$ cat src/rtl/uart_rx_fsm_pkg.sv
// rtl/uart_rx_fsm_pkg.sv - shared UART state codes, line levels and parity helper
package uart_rx_fsm_pkg;

  localparam int DATA_BITS = 8;

  // State codes are shared with the TX FSM so debug displays read the same way
  localparam logic [2:0] ST_IDLE       = 3'd0;
  localparam logic [2:0] ST_START_BIT  = 3'd1;
  localparam logic [2:0] ST_RX_DATA    = 3'd2;
  localparam logic [2:0] ST_PARITY_BIT = 3'd3;
  localparam logic [2:0] ST_STOP_BIT   = 3'd4;
  localparam logic [2:0] ST_RX_DONE    = 3'd5;

  // Serial line levels
  localparam logic TX_IDLE_LVL  = 1'b1;
  localparam logic TX_START_LVL = 1'b0;
  localparam logic TX_STOP_LVL  = 1'b1;

  // Parity bit a transmitter would send for this byte
  function automatic logic parity_of(input logic [DATA_BITS-1:0] d, input logic odd);
    return odd ? ~^d : ^d;
  endfunction

endpackage

$ cat src/rtl/uart_bit_timer.sv
// rtl/uart_bit_timer.sv - free-running bit timer with mid-bit and end-of-bit ticks
module uart_bit_timer #(
  parameter int BIT_TICKS = 16
) (
  input  logic clk,
  input  logic rst,
  input  logic en,
  input  logic clr,
  output logic half_tick,
  output logic full_tick
);

  localparam int W = (BIT_TICKS > 2) ? $clog2(BIT_TICKS) : 1;
  localparam logic [W-1:0] LAST      = W'(BIT_TICKS - 1);
  localparam logic [W-1:0] HALF_LAST = W'(BIT_TICKS / 2 - 1);

  logic [W-1:0] cnt;

  // Count 0..BIT_TICKS-1 while enabled; clear has priority so sample points restart the bit
  always_ff @(posedge clk or negedge rst) begin
    if (!rst) begin
      cnt <= '0;
    end else if (clr) begin
      cnt <= '0;
    end else if (en) begin
      cnt <= (cnt == LAST) ? '0 : cnt + 1'b1;
    end
  end

  assign half_tick = (cnt == HALF_LAST);
  assign full_tick = (cnt == LAST);

endmodule

$ cat src/rtl/uart_rx_fsm.sv
// rtl/uart_rx_fsm.sv - UART receiver: 8 data bits LSB first, one parity bit, one stop bit
module uart_rx_fsm
  import uart_rx_fsm_pkg::*;
#(
  parameter int CLK_FREQ   = 50_000_000,
  parameter int BAUD_RATE  = 115_200,
  parameter bit PARITY_ODD = 1'b0
) (
  input  logic                 clk,
  input  logic                 rst,
  input  logic                 rx,
  output logic [DATA_BITS-1:0] rx_data,
  output logic                 rx_valid,
  output logic                 parity_err,
  output logic                 frame_err,
  output logic                 rx_busy,
  output logic [2:0]           rx_state_out
);

  localparam int BIT_TICKS = CLK_FREQ / BAUD_RATE;
  localparam logic [3:0] LAST_BIT = 4'(DATA_BITS - 1);

  logic                 rx_meta;
  logic                 rx_s;
  logic [2:0]           state;
  logic [2:0]           state_nxt;
  logic [DATA_BITS-1:0] shift_reg;
  logic [3:0]           bit_cnt;
  logic                 parity_bad;
  logic                 stop_bad;
  logic                 half_tick;
  logic                 full_tick;
  logic                 timer_en;
  logic                 timer_clr;
  logic                 sample;

  // Two-flop synchroniser; resets to the idle line level so reset never looks like a start bit
  always_ff @(posedge clk or negedge rst) begin
    if (!rst) begin
      rx_meta <= TX_IDLE_LVL;
      rx_s    <= TX_IDLE_LVL;
    end else begin
      rx_meta <= rx;
      rx_s    <= rx_meta;
    end
  end

  // Start bit is checked at its middle; every later bit is sampled one full bit after that
  always_comb begin
    sample = 1'b0;
    case (state)
      ST_START_BIT:                           sample = half_tick;
      ST_RX_DATA, ST_PARITY_BIT, ST_STOP_BIT: sample = full_tick;
      default:                                sample = 1'b0;
    endcase
  end

  // Holding the timer clear in IDLE gives a zero count on entry to START_BIT
  assign timer_en  = (state != ST_IDLE) && (state != ST_RX_DONE);
  assign timer_clr = (state == ST_IDLE) || sample;

  uart_bit_timer #(
    .BIT_TICKS(BIT_TICKS)
  ) u_bit_timer (
    .clk      (clk),
    .rst      (rst),
    .en       (timer_en),
    .clr      (timer_clr),
    .half_tick(half_tick),
    .full_tick(full_tick)
  );

  // Next-state logic; unused codes fall back to IDLE
  always_comb begin
    state_nxt = state;
    case (state)
      ST_IDLE:       if (rx_s == TX_START_LVL) state_nxt = ST_START_BIT;
      ST_START_BIT:  if (sample) state_nxt = (rx_s == TX_START_LVL) ? ST_RX_DATA : ST_IDLE;
      ST_RX_DATA:    if (sample && bit_cnt == LAST_BIT) state_nxt = ST_PARITY_BIT;
      ST_PARITY_BIT: if (sample) state_nxt = ST_STOP_BIT;
      ST_STOP_BIT:   if (sample) state_nxt = ST_RX_DONE;
      ST_RX_DONE:    state_nxt = ST_IDLE;
      default:       state_nxt = ST_IDLE;
    endcase
  end

  // State register
  always_ff @(posedge clk or negedge rst) begin
    if (!rst) state <= ST_IDLE;
    else      state <= state_nxt;
  end

  // Shift in data LSB first and capture per-frame error conditions at their sample points
  always_ff @(posedge clk or negedge rst) begin
    if (!rst) begin
      shift_reg  <= '0;
      bit_cnt    <= '0;
      parity_bad <= 1'b0;
      stop_bad   <= 1'b0;
    end else if (sample) begin
      case (state)
        ST_START_BIT: bit_cnt <= '0;
        ST_RX_DATA: begin
          shift_reg <= {rx_s, shift_reg[DATA_BITS-1:1]};
          bit_cnt   <= bit_cnt + 1'b1;
        end
        ST_PARITY_BIT: parity_bad <= (rx_s != parity_of(shift_reg, PARITY_ODD));
        ST_STOP_BIT:   stop_bad   <= (rx_s != TX_STOP_LVL);
        default: ;
      endcase
    end
  end

  // Publish the frame from RX_DONE; data and flags hold until the next frame completes
  always_ff @(posedge clk or negedge rst) begin
    if (!rst) begin
      rx_data    <= '0;
      rx_valid   <= 1'b0;
      parity_err <= 1'b0;
      frame_err  <= 1'b0;
    end else begin
      rx_valid <= (state == ST_RX_DONE);
      if (state == ST_RX_DONE) begin
        rx_data    <= shift_reg;
        parity_err <= parity_bad;
        frame_err  <= stop_bad;
      end
    end
  end

  assign rx_busy      = (state != ST_IDLE);
  assign rx_state_out = state;

endmodule
$ cat config.mk
export PLATFORM = asap7
export DESIGN_NAME = uart_rx_fsm
export DESIGN_NICKNAME = d
export VERILOG_FILES = /design/src/rtl/uart_rx_fsm_pkg.sv /design/src/rtl/uart_bit_timer.sv /design/src/rtl/uart_rx_fsm.sv
export SDC_FILE = /design/constraint.sdc
export NUM_CORES = 1
export LEC_CHECK = 0
export ABC_AREA = 1
export BUFFER_PORTS_ARGS = -buffer_cell BUFx3_ASAP7_75t_R
export CAP_MARGIN = 15
export CORE_MARGIN = 2
export CORE_UTILIZATION = 60
export CORNER = TC
export DETAILED_ROUTE_END_ITERATION = 8
export GPL_TIMING_DRIVEN = 0
export MAX_ROUTING_LAYER = M5
export PLACE_DENSITY_LB_ADDON = 0.15
export SLEW_MARGIN = 30
export SYNTH_ARGS = -nofsm -noshare
export SYNTH_HDL_FRONTEND = slang
export SYNTH_HIERARCHICAL = 1
export SYNTH_MINIMUM_KEEP_SIZE = 0
export SYNTH_SLANG_ARGS = --single-unit
$ cat constraint.sdc
# times in ps, capacitances in fF
create_clock -name clk -period 360 [get_ports clk]
set_input_delay 54 -clock clk [delete_from_list [all_inputs] [get_ports clk]]
set_output_delay 54 -clock clk [all_outputs]
set_load 1 [all_outputs]
======== Yosys cells after proc, flatten, opt, wreduce, memory -nomap -nowiden ========
Cells that the tools add are included.
storage, ports and cells
  output and inout port bits .............. 15
  memory bits (writable) .................. 0
  memories kept ........................... 0
  latch bits .............................. 0
  flip-flop bits (word level) ............. 39
  logic and storage cells ................. 56
  bits of input ports ..................... 3
  bits in read-only memories .............. 0
cells by class
  $add $sub $neg .......................... 2
  order comparisons ....................... 0
  multiplexer cells ....................... 12
  bitwise gates (word level) .............. 1
  multiply operators ...................... 0
  equal/unequal tests ..................... 15
  reductions and logical operators ........ 14
  divide/modulo/power cells ............... 0
  shift-type cells ........................ 0
operator list
  operator                                             number
  2-to-1 mux 9 bit                                     3
  2-to-1 mux 3 bit                                     5
  case mux 3 bit (5 select lines)                      1
  != test 2 bit, second input constant                 5
  adder 9 x 1 -> 9 bit, second input constant          1
  equality test 9 x 8 -> 1 bit, second input constant  1
  equality test 9 bit, second input constant           1
  case mux 4 bit (2 select lines)                      1
  AND reduction 2 bit                                  4
  parity 8 bit                                         1
  equality test 3 x 2 -> 1 bit, second input constant  2
  equality test 3 bit, second input constant           2
  AND reduction 5 bit                                  1
  adder 4 x 1 -> 4 bit, second input constant          1
  equality test 4 x 3 -> 1 bit, second input constant  1
  nonzero test 2 bit                                   2
  equality test 3 x 1 -> 1 bit, second input constant  1
  logical NOT 3 bit                                    1
  != test 3 bit, second input constant                 1
  nonzero test 3 bit                                   1
  OR reduction 3 bit                                   1
  logical AND 1 bit                                    2
  2-to-1 mux 2 bit                                     1
  case mux 1 bit (2 select lines)                      1
  other kinds (3)                                      3

======== Depth between registers and ports, before layout ========
Gate-level depths: netlist of the first run.
  depth in word-level cells ............... 6
  depth in mapped cells ................... 12
  gate-level depth less buffers ........... 11

======== Modules after synthesis ========
Netlist of the first run, hierarchy kept.
modules (own cells, without submodules)
  module          area each (sq um)  seq. area each (sq um)  cells an instance  times used
  uart_rx_fsm     25.165             11.372                  171                1
  uart_bit_timer  9.390              3.412                   68                 1

======== Worst setup path after synthesis of the first run ========
Ideal clock, no wire load.
  kind .................................... register to register
  from .................................... register u_bit_timer.cnt[4]
  to ...................................... register u_bit_timer.cnt[5]
  setup time .............................. 23.4 ps
  cell stages (with the launch flop) ...... 12
  data arrival time ....................... 303.4 ps
  buffers on the path ..................... 1
  slack ................................... 33.1 ps
  period minus slack after synthesis ...... 326.9 ps
  required time ........................... 336.6 ps
  cell sequence ........................... DFFASRHQNx1 INVx1 AND4x1 AND3x1 NAND3x2 NAND3x2 BUFx6f NOR2x2 NOR2x2 NAND2x2 XOR2x1 NOR2x1
on the way
  word-level cells in the longest chain between the ends .. 4
  elaborated cells between the ends (all ways) .. 9
  classes of those cells .................. add/sub (1); eq/ne (2); mux (4); reduce/logical (2)
RTL lines
  what                                                    RTL line              text
  start: declaration                                      uart_bit_timer.sv:17  logic [W-1:0] cnt;
  start signal: assignment                                uart_bit_timer.sv:26  cnt <= (cnt == LAST) ? '0 : cnt + 1'b1;
  equality test 9 x 8 -> 1 bit (*)                        uart_bit_timer.sv:30  assign half_tick = (cnt == HALF_LAST);
  named net half_tick                                     uart_rx_fsm.sv:31     logic half_tick;
  case mux 1 bit (2 select lines) (*)                     uart_rx_fsm.sv:51     case (state)
  logical OR 1 bit (*)                                    uart_rx_fsm.sv:60     assign timer_clr = (state == ST_IDLE) || sample;
  named net timer_clr                                     uart_rx_fsm.sv:34     logic timer_clr;
  2-to-1 mux 9 bit or nonzero test 2 bit (tied branches)  n/a
The timed path passes the listed nets; every way through them passes the cells marked *. The select of a mux whose other input is x is not followed.
A chain may end at the register's enable or synchronous reset.

======== Worst setup path after layout of the first run ========
Ends and elaborated chain as after synthesis.

==> results.tsv, run 1 <==
metric	value	unit
synth.top_cell.area_share	0.4278	
syn_avg_cell_area	0.1446	um2
drt_iter0_drc	38	
final.setup.tns	0	ps
clock_skew	5.793	ps
ys_seq_area_frac	0.4278	
grt_first_pass_wirelength	878	um
n_antenna_cell	0	
cts_htree_levels	2	
cts_resized	0	
maxSlewHeadroom	0.6200	
numCtsBuffers	5	
grt_setup_unrepaired	false	
ctsLongestPathBuffers	2	
crit_path_end_kind	flop	
cp-start-kind	flop	
path_cells	INVx1 -> AND4x1 -> AND3x1 -> NAND3x2 -> NAND3x2 -> BUFx6f -> NOR2x2 -> NOR2x2 -> NAND2x2 -> XOR2x1 -> NOR2x1	
core	54.72	um2
grt.overflow.total	0	
outcome	completed	
finalCritPeriodShare	0.9552	
die_h	11.59	um
fp.dieW	11.59	um
fin_util	0.7290	
largest_register_ff_count	9	
ioPinCount	18	
grt_max_degree	40	
cts_tree	built	
max-cap-violations	0	
drc	0	
clk_latency	55	ps
setup_viol	0	
arrival	384	ps
area_delta_synth_final	15.44	%
crit_family	simple AND/OR/NAND/NOR gates	
grt_use_total	0.06446	
gp_congestion	0.6058	
first_pass_iters	3	
slowest_delay	70	ps
clock.fmax	2908	MHz
wire_per_inst	1.449	um
ir_drop	1.314	mV
whs	6.454	ps
worst_pin_slew	121.6	ps
r2r_slack	16	ps
pre_cts_ws	15.22	ps
first_global_vias	1967	
synthTopCellsByArea	DFFASRHQNx1, NOR2x1, AO21x1	
cts_sinks	39	
vias	2023	
post-route-min-period	343.9	ps
hpwl	399.4	um
die_area	134.3	um2
power.density	3592	mW/mm2
wirelength	516	um
cpMaxStageDelayCell	DFFASRHQNx1	
critPathKind	flop to flop	
final_cell_mix	DFFASRHQNx1, TIEHIx1, INVx1	
vias_per_cell	5.683	
cp_max_fo	6	
start_util	0.6315	
r2r-start	u_bit_timer/cnt[4]$_DFFE_PN0P_	
rows	27	
drv_slew	0	
p_leak	0.03543	uW
path_clk_slew	37	ps
hold_path_class	primary input to async pin	
cp_num_buf_inv	2	
synth-seq-cells	39	
yosysWarnings	33	
finalPower	143.3	uW
synthCells	239	
syn-cell-area	34.56	um2
clockRootBuffer	BUFx2	
port_buffers	17	
fin_ws	16.11	ps
synthDistinctLibCells	30	
hold_viol	0	
post_cts.repair.setup_buffers	0	
ant_nets	0	
drive_gt1_frac	0.2815	
nNetsFinal	304	
required	400	ps
yosysTopAreaCell	DFFASRHQNx1	
crit_start	u_bit_timer/cnt[4]$_DFFE_PN0P_	
-- power by group --
part	internal, uW	switching (uW)	leakage, uW
sequential	73.2	0.129	0.00575
clock	19.2	44.1	0.000563
combinational	0.697	5.93	0.0291
-- synthesized netlist by cell type, drive strengths merged --
master     count
AND4           2
INV           47
NOR2          46
NOR3           4
XOR2           8
AO21          22
DFFASRHQN     39
BUF            8
AND3           4
AOI211         1
AOI21          7
OA21           7
AND2           6
NAND2         18
NAND3          6
OR3            1
OAI21         11
TIEHI          2
-- logic make-up (layout without fill, tap and decap cells) --
kind of cell,count (synthesis),count (layout),share of synthesized area
buffers and inverters,55,81,0.1055
other,2,39,0.002532
AND/OR/NAND/NOR,87,87,0.2840
AO/OA/AOI/OAI,48,48,0.1426
flip-flops,39,39,0.4278
XOR/XNOR,8,8,0.03755
-- per-layer routing --
layer	vias up	wire length (um)	global-route usage
M4	14	38	0.02096
M1	808	-	-
M2	1118	199	0.1042
M6	0	0	-
M3	83	267	0.1037
M7	-	0	-
M5	0	10	0.01092
-- worst reg2reg max path: stages, from the launching register on --
cell and delay (ps):
DFFASRHQNx1 70, INVx1 29, AND4x1 35, AND3x1 33
NAND3x2 18, NAND3x2 23, BUFx6f 24, NOR2x2 16
NOR2x2 25, NAND2x2 17, XOR2x1 28, NOR2x1 12
-- per-stage QoR --
stage               std cells  area (um2)
floorplan                 276       36.17
detailed placement        347       39.23
global route              356       39.89
finish                    356       39.89
global placement          347       39.23
CTS                       356       39.89
-- path summary, 6_finish.rpt --
check | depth (start not counted) | to
setup / recovery | 11 | u_bit_timer/cnt[5]$_DFFE_PN0P_
hold / removal | 1 | frame_err$_DFFE_PN0P_
setup reg to reg | 11 | u_bit_timer/cnt[5]$_DFFE_PN0P_
hold reg to reg | 1 | rx_s$_DFF_PN1_
max in group asynchronous | 1 | rx_meta$_DFF_PN1_
min in group clk | 2 | rx_meta$_DFF_PN1_
-- layout make-up --
| type | instances | area (um2) |
|---|---|---|
| plain buffers | 8 | 1.225 |
| well taps | 54 | 1.575 |
| clock inverters | 2 | 0.1458 |
| tie cells | 39 | 1.706 |
| repair buffers | 18 | 1.560 |
| inverters | 47 | 2.420 |
| multi-input cells | 143 | 16.04 |
| fillers | 304 | 14.83 |
| clock buffers | 6 | 0.4374 |
| flip-flops and latches | 39 | 14.78 |
-- repair_timing --
item / 4_1_cts / 5_1_grt
hold endpoints to repair: 1 / 0
hold buffers: 1 / 0
setup endpoints to repair: 0 / 0
No activity file was read; power rests on OpenSTA's default activity.
==> run 2: changes to the inputs <==
CORE_UTILIZATION = 35   (was 60)
RECOVER_POWER = 50   (was unset)
SYNTH_HIERARCHICAL = unset   (was 1)
SYNTH_MINIMUM_KEEP_SIZE = unset   (was 0)
==> run 2 against run 1 <==
Against the previous run: die area is 42% higher; sequential cell count stayed put; non-clock buffer count is 1 higher; sequential share of layout area is 0.30 points higher; worst hold slack better by 3.1 ps; area after synthesis is 2.4% lower; via count is 3.0% lower; maximum frequency is 7.8% higher; count of clock-buffer cells in the layout stayed put; sequential power hardly changed; cell count is 3.9% higher; clock power is 11% higher; largest power group unchanged; highest routed layer unchanged.
==> results.tsv, run 2 <==
metric	value	unit	change
outcome	completed		
yosysWarnings	1		-97%
synthCells	237		-0.84%
final_cell_mix	DFFASRHQNx1, TIEHIx1, INVx1, NOR2x1, NAND2x1		
setup_viol	0		unchanged
synthTopCellsByArea	DFFASRHQNx1, NOR2x1, NAND2x1		
die_area	190.9	um2	+42%
worst_pin_slew	184.6	ps	+62.96 ps
cp_num_buf_inv	2		unchanged
ys_seq_area_frac	0.4382		+0.01035
crit_family	simple AND/OR/NAND/NOR gates		
r2r-start	rx_state_out[2]$_DFFE_PN0P_		
yosysTopAreaCell	DFFASRHQNx1		
grtUsagem2	0.08626		-0.01798
vias	1963		-3.0%
post-route-min-period	319.0	ps	-24.92 ps
required	394	ps	-6 ps
cpMaxStageDelayCell	DFFASRHQNx1		
port_buffers	17		unchanged
nNetsFinal	303		-0.33%
grt-busiest-layer	M2		
synthDistinctLibCells	28		-6.7%
n_antenna_cell	0		unchanged
drive_gt1_frac	0.1967		-0.08479
m3_usage	0.06562		-0.03803
max-cap-violations	0		unchanged
crit_path_end_kind	flop		
seqPwrFrac	0.489		-0.022
numCtsBuffers	5		unchanged
ir_drop	1.090	mV	-17%
hold_viol	0		unchanged
critPathKind	flop to flop		
placed_cells	362		+4.3%
hold_path_class	primary input to flop		
gp_congestion	0.5813		-4.0%
grt_setup_unrepaired	false		
wl_m4	26	um	-32%
swShare	0.3239		-0.02641
arrival	353	ps	-31 ps
rows	35		+30%
ioPinCount	18		unchanged
largest_register_ff_count	9		unchanged
slowest_delay	85	ps	+15 ps
clockRootBuffer	BUFx2		
ant_nets	0		unchanged
ys_top_cells_by_count	DFFASRHQNx1, NOR2x1, INVx1		
first_pass_iters	2		-1
syn_avg_cell_area	0.1424	um2	-1.5%
synth-main-ff-cell	DFFASRHQNx1		
post_cts.repair.setup_buffers	0		unchanged
wirelength	534	um	+3.5%
wire_per_inst	1.443	um	-0.43%
use_m4	0.01245		-0.008510
area_delta_synth_final	17.29	%	
grt_use_total	0.04658		-0.01787
power_switching	48.71	uW	-3.0%
clock_skew	5.775	ps	-0.01866 ps
hpwl	411.5	um	+3.0%
synthArstFlopShare	1.000		unchanged
instances_no_fill	370		+3.9%
cp-start-kind	flop		
clk_latency	54	ps	about the same
cts_tree	built		
p_leak	0.03282	uW	-7.4%
finalCritPeriodShare	0.8860		-0.06923
p_comb_frac	0.044		-0.002
drc	0		unchanged
drv_slew	0		unchanged
crit_start	rx_state_out[2]$_DFFE_PN0P_		
cp_max_fo	10		+4
path_clk_slew	38	ps	about the same
fp.dieW	13.82	um	+19%
synth.top_cell.area_share	0.4382		+0.01035
path_cells	INVx1 -> NOR3x1 -> NOR2x1 -> NAND2x1 -> AOI21x1 -> OR2x6 -> BUFx12f -> OAI21x1		
synth-seq-cells	39		unchanged
power.density	3800	mW/mm2	+5.8%
min_from	rx		
syn-cell-area	33.74	um2	-2.4%
wl_m3	239	um	-10%
first_global_vias	1909		-2.9%
cts_htree_levels	2		unchanged
p_int	101.6	uW	+9.2%
p_clk_frac	0.467		+0.025
grt.overflow.total	0		unchanged
grt_max_degree	40		unchanged
ctsLongestPathBuffers	2		unchanged
drt_iter0_drc	42		+11%
final.setup.tns	0	ps	unchanged
core	91.85	um2	+68%
maxSlewHeadroom	0.4232		-0.1968
vias_per_cell	5.305		-6.6%
wirelength_m2	256	um	+29%
synth.most_common_cell	DFFASRHQNx1		
start_util	0.3673		-0.2642
die_h	13.82	um	+19%
cts_sinks	39		unchanged
clock.fmax	3135	MHz	+7.8%
grt_first_pass_wirelength	900	um	+2.5%
run 2: metal layers:
metal  share of wire  up-vias
M3              0.45       42
M6                 0        0
M5             0.022        0
M4             0.049       11
M2              0.48     1090
M7                 0        -
M1                 -      820
run 2: through the flow:
| step | setup WS (ps) | instance area [um2] | utilization | power [uW] | hold WS [ps] |
|---|---|---|---|---|---|
| floorplan | 81.08 | 35.40 | - | 79.80 | 27.33 |
| global placement | 58.75 | 38.93 | 0.4238 | 82.93 | 47.44 |
| detailed placement | 59.31 | 38.93 | 0.4238 | 82.93 | 47.60 |
| CTS | 55.92 | 39.67 | 0.4319 | 152.4 | 5.571 |
| global route | 29.31 | 39.57 | 0.4308 | 156.4 | 3.392 |
| finish | 41.04 | 39.57 | 0.4308 | 150.4 | 9.514 |
run 2: layout make-up:
cell class	count	area (um2)
plain buffers	9	1.181
clock buffers	6	0.5686
clock inverters	1	0.1021
fillers	498	52.28
inverters	36	1.618
multi-input cells	152	16.10
flip-flops and latches	39	14.78
well taps	70	2.041
tie cells	39	1.706
repair buffers	18	1.473
run 2: timing repair:
action	4_1_cts	5_1_grt
gates resized for setup	0	0
endpoints found under the hold margin	1	0
hold buffers	1	0
run 2: power groups by stage:
stage	sequential, uW	combinational [uW]	clock (uW)
floorplan	76.3	3.50	0
global placement	76.3	6.59	0
detailed placement	76.3	6.59	0
CTS	73.5	6.79	72.1
global route	73.4	7.32	75.6
finish	73.5	6.61	70.3
run 2: worst paths after layout:
path                       cells past startpoint                        to  slack [ps]
min in group asynchronous                      1    bit_cnt[0]$_DFFE_PN0P_          25
min reg2reg                                    1            rx_s$_DFF_PN1_          44
max in group asynchronous                      1         rx_meta$_DFF_PN1_         258
max                                            8  shift_reg[6]$_DFFE_PN0P_          41
min                                            2         rx_meta$_DFF_PN1_          10
max reg2reg                                    8  shift_reg[6]$_DFFE_PN0P_          41
run 2: worst reg2reg max path: stages (launching register included):
cell	delay [ps]
DFFASRHQNx1	85
INVx1	40
NOR3x1	36
NOR2x1	24
NAND2x1	19
AOI21x1	23
OR2x6	36
BUFx12f	21
OAI21x1	16
run 2: cell families after synthesis:
group / Yosys count / synth area share
other: 1 / 0.001296
buffers and inverters: 45 / 0.08341
AND/OR/NAND/NOR: 88 / 0.2589
XOR/XNOR: 14 / 0.06655
flip-flops: 39 / 0.4382
AO/OA/AOI/OAI: 50 / 0.1517
